File: src/rtl/demux1to8_5bit_seq.sv
// Sequential 1-to-8 distributor for 5-bit beats into eight held slot registers.
// Latency: an accepted beat is visible on its OutN the cycle after acceptance.
// Backpressure: InReady is low in DONE, during Clear, and in IDLE with AutoMode=1.
// Optional overwrite protection in manual mode: define DEMUX_OVERWRITE_PROTECT_EN.
module demux1to8_5bit_seq #(
  parameter int WIDTH = 5,
  parameter int SLOTS = 8
) (
  input  logic             Clk,
  input  logic             Reset,
  input  logic [WIDTH-1:0] In,
  input  logic [2:0]       Sel,
  input  logic             InValid,
  output logic             InReady,
  input  logic             AutoMode,
  input  logic             Start,
  input  logic             Clear,
  output logic [WIDTH-1:0] Out0,
  output logic [WIDTH-1:0] Out1,
  output logic [WIDTH-1:0] Out2,
  output logic [WIDTH-1:0] Out3,
  output logic [WIDTH-1:0] Out4,
  output logic [WIDTH-1:0] Out5,
  output logic [WIDTH-1:0] Out6,
  output logic [WIDTH-1:0] Out7,
  output logic [SLOTS-1:0] OutValid,
  output logic [2:0]       Idx,
  output logic             Busy,
  output logic             Done,
  output logic             Err
);

  typedef enum logic [1:0] {
    ST_IDLE = 2'd0,
    ST_FILL = 2'd1,
    ST_DONE = 2'd2
  } state_t;

  state_t           state_q, state_d;
  logic [SLOTS-1:0] vld_q, vld_d;
  logic [2:0]       idx_q, idx_d;
  logic             done_q, done_d;
  logic [WIDTH-1:0] slot_q [SLOTS];

  // Slot write port: at most one slot is written per cycle.
  logic             wr_en;
  logic [2:0]       wr_idx;
  logic             accept;

`ifdef DEMUX_OVERWRITE_PROTECT_EN
  logic             err_q, err_d;
`endif

  // Ready depends only on state and the mode/clear inputs, never on InValid.
  always_comb begin
    InReady = 1'b0;
    case (state_q)
      ST_IDLE: InReady = ~AutoMode & ~Clear;
      ST_FILL: InReady = ~Clear;
      default: InReady = 1'b0;
    endcase
  end

  assign accept = InValid & InReady;

  // Next-state, slot-write selection and control register updates.
  always_comb begin
    state_d = state_q;
    vld_d   = vld_q;
    idx_d   = idx_q;
    done_d  = 1'b0;
    wr_en   = 1'b0;
    wr_idx  = Sel;
`ifdef DEMUX_OVERWRITE_PROTECT_EN
    err_d   = err_q;
`endif
    if (Clear) begin
      // Clear wins over Start and beats; slot data is deliberately kept.
      state_d = ST_IDLE;
      vld_d   = '0;
      idx_d   = 3'd0;
`ifdef DEMUX_OVERWRITE_PROTECT_EN
      err_d   = 1'b0;
`endif
    end else begin
      case (state_q)
        ST_IDLE: begin
          if (AutoMode && Start) begin
            // InReady is low here, so no beat can be lost on the Start cycle.
            state_d = ST_FILL;
            idx_d   = 3'd0;
            vld_d   = '0;
          end else if (accept) begin
`ifdef DEMUX_OVERWRITE_PROTECT_EN
            // Occupied slot: consume the beat, keep the old data, flag it.
            if (vld_q[Sel]) begin
              err_d = 1'b1;
            end else begin
              wr_en      = 1'b1;
              vld_d[Sel] = 1'b1;
            end
`else
            wr_en      = 1'b1;
            vld_d[Sel] = 1'b1;
`endif
          end
        end
        ST_FILL: begin
          if (accept) begin
            wr_en        = 1'b1;
            wr_idx       = idx_q;
            vld_d[idx_q] = 1'b1;
            idx_d        = idx_q + 3'd1;
            if (idx_q == 3'd7) begin
              state_d = ST_DONE;
              done_d  = 1'b1;
            end
          end
        end
        ST_DONE: begin
          state_d = ST_IDLE;
        end
        default: begin
          state_d = ST_IDLE;
        end
      endcase
    end
  end

  // Control state registers.
  always_ff @(posedge Clk or posedge Reset) begin
    if (Reset) begin
      state_q <= ST_IDLE;
      vld_q   <= '0;
      idx_q   <= 3'd0;
      done_q  <= 1'b0;
    end else begin
      state_q <= state_d;
      vld_q   <= vld_d;
      idx_q   <= idx_d;
      done_q  <= done_d;
    end
  end

  // Held slot data; only the addressed slot changes on a write.
  always_ff @(posedge Clk or posedge Reset) begin
    if (Reset) begin
      for (int k = 0; k < SLOTS; k++) begin
        slot_q[k] <= '0;
      end
    end else if (wr_en) begin
      slot_q[wr_idx] <= In;
    end
  end

`ifdef DEMUX_OVERWRITE_PROTECT_EN
  // Sticky overwrite flag, cleared only by Clear or Reset.
  always_ff @(posedge Clk or posedge Reset) begin
    if (Reset) begin
      err_q <= 1'b0;
    end else begin
      err_q <= err_d;
    end
  end

  assign Err = err_q;
`else
  assign Err = 1'b0;
`endif

  assign Out0     = slot_q[0];
  assign Out1     = slot_q[1];
  assign Out2     = slot_q[2];
  assign Out3     = slot_q[3];
  assign Out4     = slot_q[4];
  assign Out5     = slot_q[5];
  assign Out6     = slot_q[6];
  assign Out7     = slot_q[7];
  assign OutValid = vld_q;
  assign Idx      = idx_q;
  assign Busy     = (state_q == ST_FILL);
  assign Done     = done_q;

endmodule

File: config.mk
export PLATFORM = ihp-sg13g2
export DESIGN_NAME = demux1to8_5bit_seq
export DESIGN_NICKNAME = d
export VERILOG_FILES = /design/src/rtl/demux1to8_5bit_seq.sv
export SDC_FILE = /design/constraint.sdc
export NUM_CORES = 1
export LEC_CHECK = 0
export BUFFER_PORTS_ARGS = -buffer_cell sg13g2_buf_2
export CAP_MARGIN = 30
export CORE_MARGIN = 17
export CORE_UTILIZATION = 40
export CTS_BUF_LIST = sg13g2_buf_8
export DETAILED_ROUTE_END_ITERATION = 12
export HOLD_SLACK_MARGIN = 0.08
export PLACE_DENSITY = 0.74
export SETUP_SLACK_MARGIN = 0.02
export SLEW_MARGIN = 0
export SYNTH_ARGS = -nofsm -noshare
export SYNTH_HDL_FRONTEND = slang
export SYNTH_SLANG_ARGS = --single-unit
File: constraint.sdc
create_clock -name Clk -period 2.4 [get_ports Clk]
set_input_delay 0.12 -clock Clk [delete_from_list [all_inputs] [get_ports Clk]]
set_output_delay 0.12 -clock Clk [all_outputs]
set_load 0.02 [all_outputs]
Yosys cells after proc, flatten, opt, wreduce, memory -nomap -nowiden
Index checks and enable logic that the tools add are counted.
Cells by class
  magnitude comparators: 6
  bitwise gates (word level): 7
  equality and inequality tests: 6
  add/sub/neg operators: 1
  reduce and logical (&&, ||, !) cells: 9
  mux-type cells: 33
Operators by type and width (count)
  40-bit bitwise mux: 1
  8-bit two-way mux: 4
  3-bit two-way mux: 6
  8-bit OR: 2
  8-bit one-hot mux with 2 select lines: 1
  5-bit demux with 3-bit select: 1
  1-bit two-way mux: 9
  3-bit AND reduction: 3
  3-bit by 4-bit less-than comparator with 1-bit output (second input constant): 2
  2-bit two-way mux: 4
  1-bit demux with 3-bit select: 2
  3-bit by 1-bit greater-or-equal comparator with 1-bit output (second input constant): 2
  3-bit by 2-bit != test with 1-bit output (second input constant): 2
  3-bit one-hot mux with 2 select lines: 1
  5-bit two-way mux: 1
  4-bit greater-or-equal comparator (second input constant): 1
  1-bit logical AND: 4
  4-bit by 1-bit less-than comparator with 1-bit output (second input constant): 1
  4-bit != test (second input constant): 1
  3-bit inverter with 4-bit output: 1
  1-bit one-hot mux with 2 select lines: 2
  2-bit one-hot mux with 2 select lines: 1
  3-bit by 1-bit adder with 3-bit output (second input constant): 1
  3-bit equality test (second input constant): 1
  other kinds (6): 8
Word-level totals
  register bits: 54
  logic and storage cells: 74
  output and inout bits: 55

Longest topological paths before layout
Gate-level depths: netlist of the first run.
  word-level depth: 13
  gate-level depth with buffers: 5
  depth with buffers taken out: 5

Worst setup path after synthesis of the first run
Ideal clock, no wire load.
  path type: flip-flop to flip-flop
  start point: reg state_q[0]
  end point: reg slot_q (netlist bit Out4[0])
  required time: 2281 ps
  path slack: 1281 ps
  setup time: 119 ps
  arrival: 1000 ps
  stages on the path, launching flop included: 6
  cells stage by stage: dfrbpq_1 -> nor2b_2 -> mux2_2 -> nor2_2 -> nand2_2 -> mux2_1
Between the ends
  cells in the longest elaborated chain, start to end: 12
  elaborated cells between the ends (all ways): 18
  those cells by class: 2 x order compare; 1 x eq/ne; 11 x mux; 2 x bitwise; 2 x reduce/logical
RTL lines
  start, declared: line 39  | state_t state_q, state_d;
  start signal, assigned: line 138  | state_q <= state_d;
  2-bit by 1-bit equality test with 1-bit output *
  net Busy: line 28  | output logic Busy,
  1-bit one-hot mux with 2 select lines: line 57  | case (state_q)
  1-bit bitwise AND: line 64  | assign accept = InValid & InReady;
  3-bit two-way mux: line 109  | if (accept) begin
  3-bit two-way mux: line 86  | case (state_q)
  3-bit two-way mux: line 77  | if (Clear) begin
  3-bit inverter with 4-bit output (implied by the code): line 152  | slot_q[wr_idx] <= In;
  4-bit greater-or-equal comparator (implied by the code) or 4-bit by 1-bit less-than comparator with 1-bit output (tied branches): line 152
  1-bit logical AND (implied by the code): line 152
  5-bit two-way mux (implied by the code): line 152
  5-bit demux with 3-bit select: line 152
  40-bit bitwise mux: line 152
  end signal, assigned by index: line 152
  end, declared: line 43  | logic [WIDTH-1:0] slot_q [SLOTS];
Mark *: on every way through the listed nets, which the timed path passes. The rest lies on a longest branch.
A chain may end at the register's enable or synchronous reset.

Worst setup path after layout of the first run
  start point: reg state_q[0]
  end point: reg slot_q (netlist bit Out6[1])
Between the ends
  cells in the longest elaborated chain, start to end: 12
  elaborated cells between the ends (all ways): 18
  those cells by class: 2 x order compare; 1 x eq/ne; 11 x mux; 2 x bitwise; 2 x reduce/logical
RTL lines (line)
  2-bit by 1-bit equality test with 1-bit output or 2-bit zero test (tied branches): 57, 86
  1-bit one-hot mux with 2 select lines: 57
  1-bit bitwise AND: 64
  3-bit two-way mux: 109
  3-bit two-way mux: 86
  3-bit two-way mux: 77
  3-bit inverter with 4-bit output (implied by the code): 152
  4-bit greater-or-equal comparator (implied by the code) or 4-bit by 1-bit less-than comparator with 1-bit output (tied branches): 152
  1-bit logical AND (implied by the code): 152
  5-bit two-way mux (implied by the code): 152
  5-bit demux with 3-bit select: 152
  40-bit bitwise mux: 152
Parallel ways exist; a longest one is shown, timed or not.

==> results of run 1 <==
[critical path, cell delays in order, from the launching register on]
cell and delay [ps]:
dfrbpq_1 240, nand2_2 80, nor3_2 240, mux2_1 230
nand2b_2 200, mux2_1 170
[per-stage QoR]
stage | cells | area (µm²)
floorplan | 165 | 4060
global placement | 239 | 4720
detailed placement | 239 | 4720
CTS | 250 | 4940
global route | 250 | 4940
finish | 250 | 4940
[registers in the layout, indices dropped and copies added, names as in the netlist]
register / flops
OutValid: 8
Out0: 5
Out1: 5
Out2: 5
Out3: 5
Out4: 5
Out5: 5
Out6: 5
Out7: 5
Idx: 3
state_q: 2
Done: 1
[power breakdown]
part | total [W] | switching, W | internal, W
clock network | 0.000490 | 0.000211 | 0.000278
registers | 0.00149 | 0.0000566 | 0.00144
logic | 0.000368 | 0.000191 | 0.000177
total | 0.00235 | 0.000459 | 0.00189
[routing by layer]
metal | vias up | wire [µm]
Metal5 | - | 0
Metal4 | 0 | 34
Metal3 | 10 | 3730
Metal2 | 649 | 3770
Metal1 | 778 | -
[cells in the final DEF, fill, tap and decap left out, types with 2 or more instances in the layout]
cell / instances
a21oi_1: 3
buf_1: 7
buf_2: 69
buf_8: 9
dfrbpq_1: 54
inv_1: 14
mux2_1: 42
mux2_2: 4
nand2_1: 3
nand2_2: 7
nand2b_2: 2
nand3_1: 3
nand3b_1: 2
nor2_1: 7
nor2b_1: 5
nor2b_2: 2
o21ai_1: 12
[kinds of logic after synthesis]
group	synth area share, %
AO/OA/AOI/OAI	3.35
AND/OR/NAND/NOR	8.58
multiplexers	20.7
buffers and inverters	1.97
flip-flops	65.2
other	0.179
[worst min path at each step]
stage                             end  slack [ps]  depth (start not counted)
after floorplan            state_q[0]         180                          1
after global placement     state_q[0]         290                          2
after detailed placement  OutValid[2]         290                          2
after CTS                  state_q[0]         110                          2
after global routing       state_q[0]         110                          2
final                      state_q[0]         120                          2
[area by class of cell]
class                           count  area (µm²)
Timing Repair Buffer               76         677
Sequential cell                    54        2650
Clock inverter                      2        10.9
Inverter                           12        65.3
Multi-Input combinational cell     96        1330
Tie cell                            1        7.26
Fill cell                         549        4920
Clock buffer                        9         212
==> results.md, run 1 <==
- Core Rows: 26
- Initial antenna violation count: 0
- Relative slew slack: 79.7%
- Setup-failing EPs final: 0
- CTS clock-pin slew for the worst setup and hold paths: approximately 30 ps
- Worst-Margin Slew: 508 ps
- Layout Nets: 264
- Vias/cell: around 5.7
- Chip Height: 135 µm
- Synthesized area: 0.00406 mm²
- Core area: 0.00986 mm²
- Share of layout cells above drive strength 1: 38.0%
- Largest net degree at the start of global routing: 9
- DR DRC count: 0
- Die ar.: between 0.015 and 0.02 mm²
- Clk sinks: 54
- Final ANT Viol Nets: 0
- PD cells: 476 mW/mm²
- Setup TNS Final: 0 ps
- Worst setup EP type: flop
- Resized Gates After CTS: 0
- Reg2reg end: Out6[1]
- Synth cell types: 20
- Slew Limit Fails: 0
- Metal3 Usage GRT: 10.4%
- CTS tree: built
- Layout Skew: 3.33 ps
- Num tapcells: 0
- Clock root cell: buf_8
- Fmax: ~800 MHz
- Chip Width: 135 µm
- Postcts setup bufs: 0
- Synthesis Warnings: 1
- Vias: 1,437
- Reg-to-reg startpoint: state_q[0]
- Max Cap Violations: 0
- Drt initial violations: 48
- Crit path kind: flop to flop
- Vias in the first global route: 1,634
- Top-count cell post-synth: dfrbpq_1
- TritonRoute pass-1 iters: 4
- Commonest cells in the netlist: dfrbpq_1, mux2_1, inv_1, o21ai_1
- Cells on worst reg2reg path: 5
- # H-tree levels: 3
- Worst setup path start: state_q[0]
- Dpl hpwl: 5880 µm
- WP data required: 2460 ps
- Port Buf Inserts: 67
- Final Cycle Share: 52.9%
- GPL Wtd Cong: between 0.5 and 0.6
- Gr busiest metal: Metal2
- I/O pins: 69
- Min Tclk post-route: 1270 ps
- Hold path start: Clear
- Initial Util: 41.2%
- Wire length per cell: 30.1 µm
- Setup WS post-layout: 1130 ps
- Post-synth top flop: dfrbpq_1
- Hold Crit Class: input pin to flop
- Place WS: ~1100 ps
- Final core utilization: 50.1%
- Crit start category: flop
- Setup slack, reg-to-reg: between 1000 and 1500 ps
- Average cell area after synthesis: 24.6 µm²
- Total power: 0.00235 W
- Max-fanout violation count: 0
- Total CTS buffers: 9
- Overflow after GRT: 0
- CP Capture Point: Out6[1]
- Latest clock arrival within the worst-skew pair: 180 ps
- Unrepaired setup endpoints after global routing: no
- Clock Tree Buf Depth: 2
- Crit-path max FO: 7
- Total wire length: approximately 7500 µm
- Number of diodes: 0
- Synth Instances: 165
- Worst vdd ir: 5.55 mV
- Global Route Metal2 Usage: around 14%
- Yosys reg bits: 54
- Syn nets: 179
- Synth top area share: about two thirds
- Area added between synthesis and finish: 21.8%
- CP arrival: between 1000 and 1500 ps
- Total GRT Usage: 5.93%
- Register area share after synthesis: 65.2%
- Final Hold Vio Count: 0
- Outcome: completed
- P_leak: around 340 nW
- GR Layer Usage Metal4: 0.0779%
- First-pass GRT wire length: about 11,000 µm
- Synth top area cells: dfrbpq_1, mux2_1, o21ai_1
- Hold_buf cts: 0
- Cell accounting for the most synthesized area: dfrbpq_1
- Final hold slack: 118 ps
Power figures use the tool's default switching activity.
==> inputs of run 2 (changes only) <==
--- a/config.mk
+++ b/config.mk
@@ -5,6 +5,7 @@
 export SDC_FILE = /design/constraint.sdc
 export NUM_CORES = 1
 export LEC_CHECK = 0
+export ABC_AREA = 1
 export BUFFER_PORTS_ARGS = -buffer_cell sg13g2_buf_2
 export CAP_MARGIN = 30
 export CORE_MARGIN = 17
==> constraint.sdc (replaced) <==
create_clock -name Clk -period 1 [get_ports Clk]
set_input_delay 0.05 -clock Clk [delete_from_list [all_inputs] [get_ports Clk]]
set_output_delay 0.05 -clock Clk [all_outputs]
set_load 0.02 [all_outputs]
==> results.md, run 2 <==
- Outcome: complete, but fails checks
- Violated checks: negative setup slack
- Worst-Margin Slew: 235 ps (-273 ps)
- DR DRC count: 0 (unchanged)
- Setup-failing EPs final: 50 (+50)
- Reg-to-reg startpoint: state_q[1]
- First-pass GRT wire length: 17,800 µm (+56%)
- Share of layout cells above drive strength 1: 36.7% (-1.3 points)
- Setup slack, reg-to-reg: -130 ps (-1260 ps)
- CTS clock-pin slew for the worst setup and hold paths: 30 ps (about the same)
- Crit path kind: flop to flop
- Synth Instances: 326 (+98%)
- Vias/cell: 5.57 (-3.2%)
- Vias in the first global route: 2,798 (+71%)
- Hold Path Depth: 3 (+1)
- Synth top area cells: dfrbpq_1, nand2_1, nand3_1
- Layout Skew: 4.22 ps (+0.883 ps)
- GPL Wtd Cong: 0.508 (-1.1%)
- Wire length per cell: 22.9 µm (-24%)
- Average cell area after synthesis: 14.9 µm² (-39%)
- Core Rows: 28 (+7.7%)
- TritonRoute pass-1 iters: 4 (unchanged)
- Die ar.: 0.0208 mm² (+15%)
- Port Buf Inserts: 67 (unchanged)
- Hold_buf cts: 0 (unchanged)
- Max reg flops: 8 (unchanged)
- Hold path start: Start
- Number of diodes: 0 (unchanged)
- Dpl hpwl: 8460 µm (+44%)
- Cells on worst reg2reg path: 11 (+6)
- Chip Height: 144 µm (+7.1%)
- Total CTS buffers: 9 (unchanged)
- Hold Crit Class: input pin to flop
- # H-tree levels: 3 (unchanged)
- Max-fanout violation count: 0 (unchanged)
- Reg2reg end: Out2[2]
- Min Tclk post-route: 1130 ps (-136 ps)
- Relative slew slack: 90.6% (+11 points)
- Commonest cells in the netlist: nand2_1, dfrbpq_1, nand3_1
- Final hold slack: 110 ps (-7.61 ps)
- CTS tree: built
- Core area: 0.0116 mm² (+18%)
- Final ANT Viol Nets: 0 (unchanged)
- Worst setup EP type: flop
- Final Cycle Share: 113% (+60 points)
- Chip Width: 144 µm (+7.1%)
- PD cells: 948 mW/mm² (+99%)
- Top-count cell post-synth: nand2_1
- Max Cap Violations: 0 (unchanged)
- Layout Nets: 508 (+92%)
- Initial antenna violation count: 0 (unchanged)
- Clock root cell: buf_8
- Latest clock arrival within the worst-skew pair: 180 ps (about the same)
- Clock Tree Buf Depth: 2 (unchanged)
- Place WS: -124 ps (-1260 ps)
- Drt initial violations: 176 (+270%)
- Synth cell types: 23 (+15%)
- Cell accounting for the most synthesized area: dfrbpq_1
- Total GRT Usage: 7.48% (+1.5 points)
- Setup WS post-layout: -133 ps (-1260 ps)
- Final instance area: 0.00686 mm² (+39%)
- Unrepaired setup endpoints after global routing: yes
- Most frequent cells in the layout: nand2_1, buf_2, buf_1, dfrbpq_1
- WP data required: 1060 ps (-1400 ps)
- Total wire length: 11,400 µm (+51%)
- Synthesis Warnings: 1 (unchanged)
- Vias: 2,777 (+93%)
- Fmax: 882 MHz (+12%)
- Largest net degree at the start of global routing: 9 (unchanged)
- CP arrival: 1190 ps (-140 ps)
- Crit start category: flop
- Post-synth top flop: dfrbpq_1
- Initial Util: 41.9% (+0.71 points)
- Syn nets: 340 (+90%)
- Synthesized area: 0.00487 mm² (+20%)
- Num tapcells: 0 (unchanged)
- Clk sinks: 54 (unchanged)
- Final core utilization: 59.0% (+8.8 points)
- Yosys reg bits: 54 (unchanged)
- Hold EP: state_q[0]
- P_leak: 348 nW (+2.8%)
- Overflow after GRT: 0 (unchanged)
- Register area share after synthesis: 54.3% (-11 points)
- Synth top area share: 54.3% (-11 points)
- Final Hold Vio Count: 0 (unchanged)
- Slew Limit Fails: 0 (unchanged)
- Worst vdd ir: 9.77 mV (+76%)
- Area added between synthesis and finish: 40.8%
- Most common cell after layout, fill and taps aside: nand2_1
- I/O pins: 69 (unchanged)
- Dpl cell area: 0.00596 mm² (+26%)
- Crit-path max FO: 8 (+1)
run 2: how the worst max path moves through the flow:
stage,startpoint,endpoint
after CTS,state_q[0],Out1[0]
after global placement,state_q[0],Out0[2]
after global routing,state_q[0],Out0[0]
after detailed placement,state_q[0],Out1[4]
after floorplan,Idx[0],Out7[0]
final,state_q[1],Out2[2]
run 2: metrics by stage:
stage / std cells / setup TNS, ps / total power (W)
CTS: 495 / -2960 / 0.00648
floorplan: 326 / 0 / 0.00448
finish: 499 / -4010 / 0.00650
global route: 499 / -8560 / 0.00680
global placement: 453 / -2210 / 0.00508
detailed placement: 454 / -3700 / 0.00512
run 2: per-layer routing:
metal	up-vias	global-route usage [%]	share of wire [%]	wire, µm
Metal4	2	0.0876	4.0	457
Metal2	1240	20.2	55	6240
Metal3	91	10.9	41	4710
Metal1	1444	-	-	-
Metal5	-	0	0.053	6
run 2: worst max-delay path, cell delays in order (launching register included):
cell	delay, ps
dfrbpq_2	200
nor2_2	80
buf_2	100
nand2_2	50
inv_2	30
nand2_2	50
nand2_2	80
buf_8	100
buf_4	110
buf_1	70
nand3_1	90
nand2_2	50
run 2: layout make-up:
type / count / area [µm²]
flip-flops and latches: 54 / 2650
inverters: 22 / 151
tie cells: 1 / 7.26
fillers: 627 / 4770
clock buffers: 9 / 212
repair buffers: 166 / 1680
multi-input cells: 240 / 2120
clock inverters: 7 / 38.1
run 2: timing repair:
action                                  CTS  global route
endpoints found under the setup margin   48            54
cloned                                    0             0
setup buffers                            29            17
gates resized for setup                  43            38
hold endpoints to repair                  0             0
pin swaps                                22            24
run 2: cell families after synthesis:
family	Yosys count	share of synthesized area, %
and+or+nand+nor	210	34.6
other	1	0.149
buffers and inverters	31	5.14
DFF	54	54.3
AOI/OAI and AO/OA	30	5.81
run 2: report_power, final:
| group | switching [W] | internal, W |
|---|---|---|
| registers | 0.000200 | 0.00361 |
| logic | 0.000823 | 0.000654 |
| clock network | 0.000528 | 0.000684 |
==> inputs of run 3 (changes only) <==
--- a/config.mk
+++ b/config.mk
@@ -15,6 +15,7 @@
 export HOLD_SLACK_MARGIN = 0.08
 export PLACE_DENSITY = 0.74
 export SETUP_SLACK_MARGIN = 0.02
+export SKIP_LAST_GASP = 1
 export SLEW_MARGIN = 0
 export SYNTH_ARGS = -nofsm -noshare
 export SYNTH_HDL_FRONTEND = slang
==> results.md, run 3 (synthesized netlist as in run 2, its figures left out) <==
- Crit-path slowest cell: dfrbpq_2
- Initial Util: 41.9% (unchanged)
- CTS clock-pin slew for the worst setup and hold paths: 30 ps (about the same)
- Clk sinks: 54 (unchanged)
- Wire length per cell: 22.7 µm (-0.76%)
- Dpl hpwl: 8460 µm (unchanged)
- I/O pins: 69 (unchanged)
- Critical path's largest stage delay: 200 ps (about the same)
- Latest clock arrival within the worst-skew pair: 170 ps (about the same)
- Final ANT Viol Nets: 0 (unchanged)
- P_leak: 349 nW (+0.27%)
- CP most frequent cell: nand2_2
- Max reg flops: 8 (unchanged)
- Total wire length: 11,300 µm (-0.76%)
- Delay-heaviest family, CP: buffers and inverters
- CTS tree: built
- Reg2reg end: Out2[2]
- Area added between synthesis and finish: 40.0%
- Crit-path max FO: 8 (unchanged)
- Outcome: complete, but fails checks
- Relative slew slack: 90.6% (about the same)
- Core area: 0.0116 mm² (unchanged)
- Min Tclk post-route: 1130 ps (-1.45 ps)
- Max-fanout violation count: 0 (unchanged)
- Setup slack, reg-to-reg: -130 ps (about the same)
- Unrepaired setup endpoints after global routing: yes
- CP arrival: 1190 ps (about the same)
- Fmax: 884 MHz (+0.13%)
- Worst setup EP type: flop
- Most frequent cells in the layout: nand2_1, buf_2, buf_1, dfrbpq_1, nand3_1
- Hold Path Depth: 3 (unchanged)
- Cells on worst reg2reg path: 11 (unchanged)
- Initial antenna violation count: 0 (unchanged)
- Hold Crit Class: input pin to flop
- Layout Nets: 508 (unchanged)
- Vias: 2,771 (-0.22%)
- Worst-Margin Slew: 235 ps (-0.351 ps)
- Final Cycle Share: 113% (-0.14 points)
- PD cells: 950 mW/mm² (+0.28%)
- Number of diodes: 0 (unchanged)
- # H-tree levels: 3 (unchanged)
- WP data required: 1060 ps (about the same)
- Core Rows: 28 (unchanged)
- Setup-failing EPs final: 51 (+2.0%)
- Vias in the first global route: 2,798 (unchanged)
- Drt initial violations: 176 (unchanged)
- GPL Wtd Cong: 0.508 (unchanged)
- Critical path buffers and inverters: 5 (unchanged)
- Hold path start: Start
- Max Cap Violations: 0 (unchanged)
- Share of layout cells above drive strength 1: 35.3% (-1.4 points)
- Final Hold Vio Count: 0 (unchanged)
- Overflow after GRT: 0 (unchanged)
- Final core utilization: 58.6% (-0.36 points)
- Most common cell after layout, fill and taps aside: nand2_1
- Clock root cell: buf_8
- Largest net degree at the start of global routing: 9 (unchanged)
- Place WS: -124 ps (unchanged)
- Num tapcells: 0 (unchanged)
- Layout Skew: 3.51 ps (-0.706 ps)
- Total GRT Usage: 7.48% (unchanged)
- Violated checks: negative setup slack
- Setup WS post-layout: -132 ps (+1.45 ps)
- DR DRC count: 0 (unchanged)
- Total CTS buffers: 9 (unchanged)
- Crit path kind: flop to flop
- Die ar.: 0.0208 mm² (unchanged)
- Clock Tree Buf Depth: 2 (unchanged)
- Port Buf Inserts: 67 (unchanged)
- Crit-path cells: nor2_2 -> buf_2 -> nand2_2 -> inv_2 -> nand2_2 -> nand2_2 -> buf_8 -> buf_4 -> buf_1 -> nand3_1 -> nand2_2
- TritonRoute pass-1 iters: 4 (unchanged)
- Crit start category: flop
- Chip Width: 144 µm (unchanged)
- Hold EP: state_q[0]
- Slew Limit Fails: 0 (unchanged)
- Chip Height: 144 µm (unchanged)
- Vias/cell: 5.55 (-0.22%)
- Total power: 0.00648 W (-0.33%)
- Hold_buf cts: 0 (unchanged)
- Worst vdd ir: 8.88 mV (-9.1%)
- First-pass GRT wire length: 17,800 µm (unchanged)
- Reg-to-reg startpoint: state_q[1]
run 3: cell count changes in the layout (fill, tap and decap cells not counted):
cell | before | now
buf_16 | 3 | 2
buf_8 | 18 | 19
nand2_2 | 49 | 45
buf_2 | 88 | 85
nand2_1 | 89 | 93
buf_1 | 59 | 62
run 3: report_power, final:
group / switching [W] / internal [W]
sequential: 0.000201 / 0.00361
combinational: 0.000819 / 0.000643
clock: 0.000521 / 0.000684
run 3: per-stage QoR:
stage / cell area (µm²) / cells / setup TNS [ps] / hold slack, ps
4_1_cts: 6660 / 495 / -2990 / 104
6_report: 6820 / 499 / -4050 / 114
2_1_floorplan: 4910 / 326 / 0 / 159
3_3_place_gp: 5950 / 453 / -2210 / 276
5_1_grt: 6820 / 499 / -8530 / 128
3_5_place_dp: 5960 / 454 / -3700 / 279
run 3: worst max-delay path by stage:
stage,slack (ps),from,cells past startpoint,end
floorplan,20,Idx[0],8,Out7[0]
global placement,-80,state_q[0],11,Out0[2]
detailed placement,-120,state_q[0],8,Out1[4]
CTS,-110,state_q[0],9,Out1[0]
global route,-210,state_q[0],9,Out2[1]
finish,-130,state_q[1],11,Out2[2]
run 3: repair_timing:
action | 4_1_cts | 5_1_grt
setup endpoints to repair | 48 | 54
cloned | 0 | 0
pin swaps | 20 | 22
resized for setup | 42 | 31
setup buffers | 29 | 17
run 3: cell type report:
type / instances / area [µm²]
clock buffers: 9 / 212
clock inverters: 7 / 38.1
fillers: 631 / 4820
inverters: 22 / 151
multi-input cells: 240 / 2110
flip-flops and latches: 54 / 2650
tie cells: 1 / 7.26
repair buffers: 166 / 1650
run 3: worst min-delay path: cells and delay by family:
| kind | cells | cell delay [ps] |
|---|---|---|
| buffers and inverters | 1 | 70 |
| AOI/OAI and AO/OA | 1 | 70 |
| and+or+nand+nor | 1 | 60 |
run 3: routing by layer:
layer   GRT usage, %  routed length [µm]  vias to the layer above
Metal1             -                   -                     1442
Metal2          20.2                6110                     1239
Metal3          10.9                4700                       85
Metal4        0.0876                 454                        5
Metal5             0                  61                        -
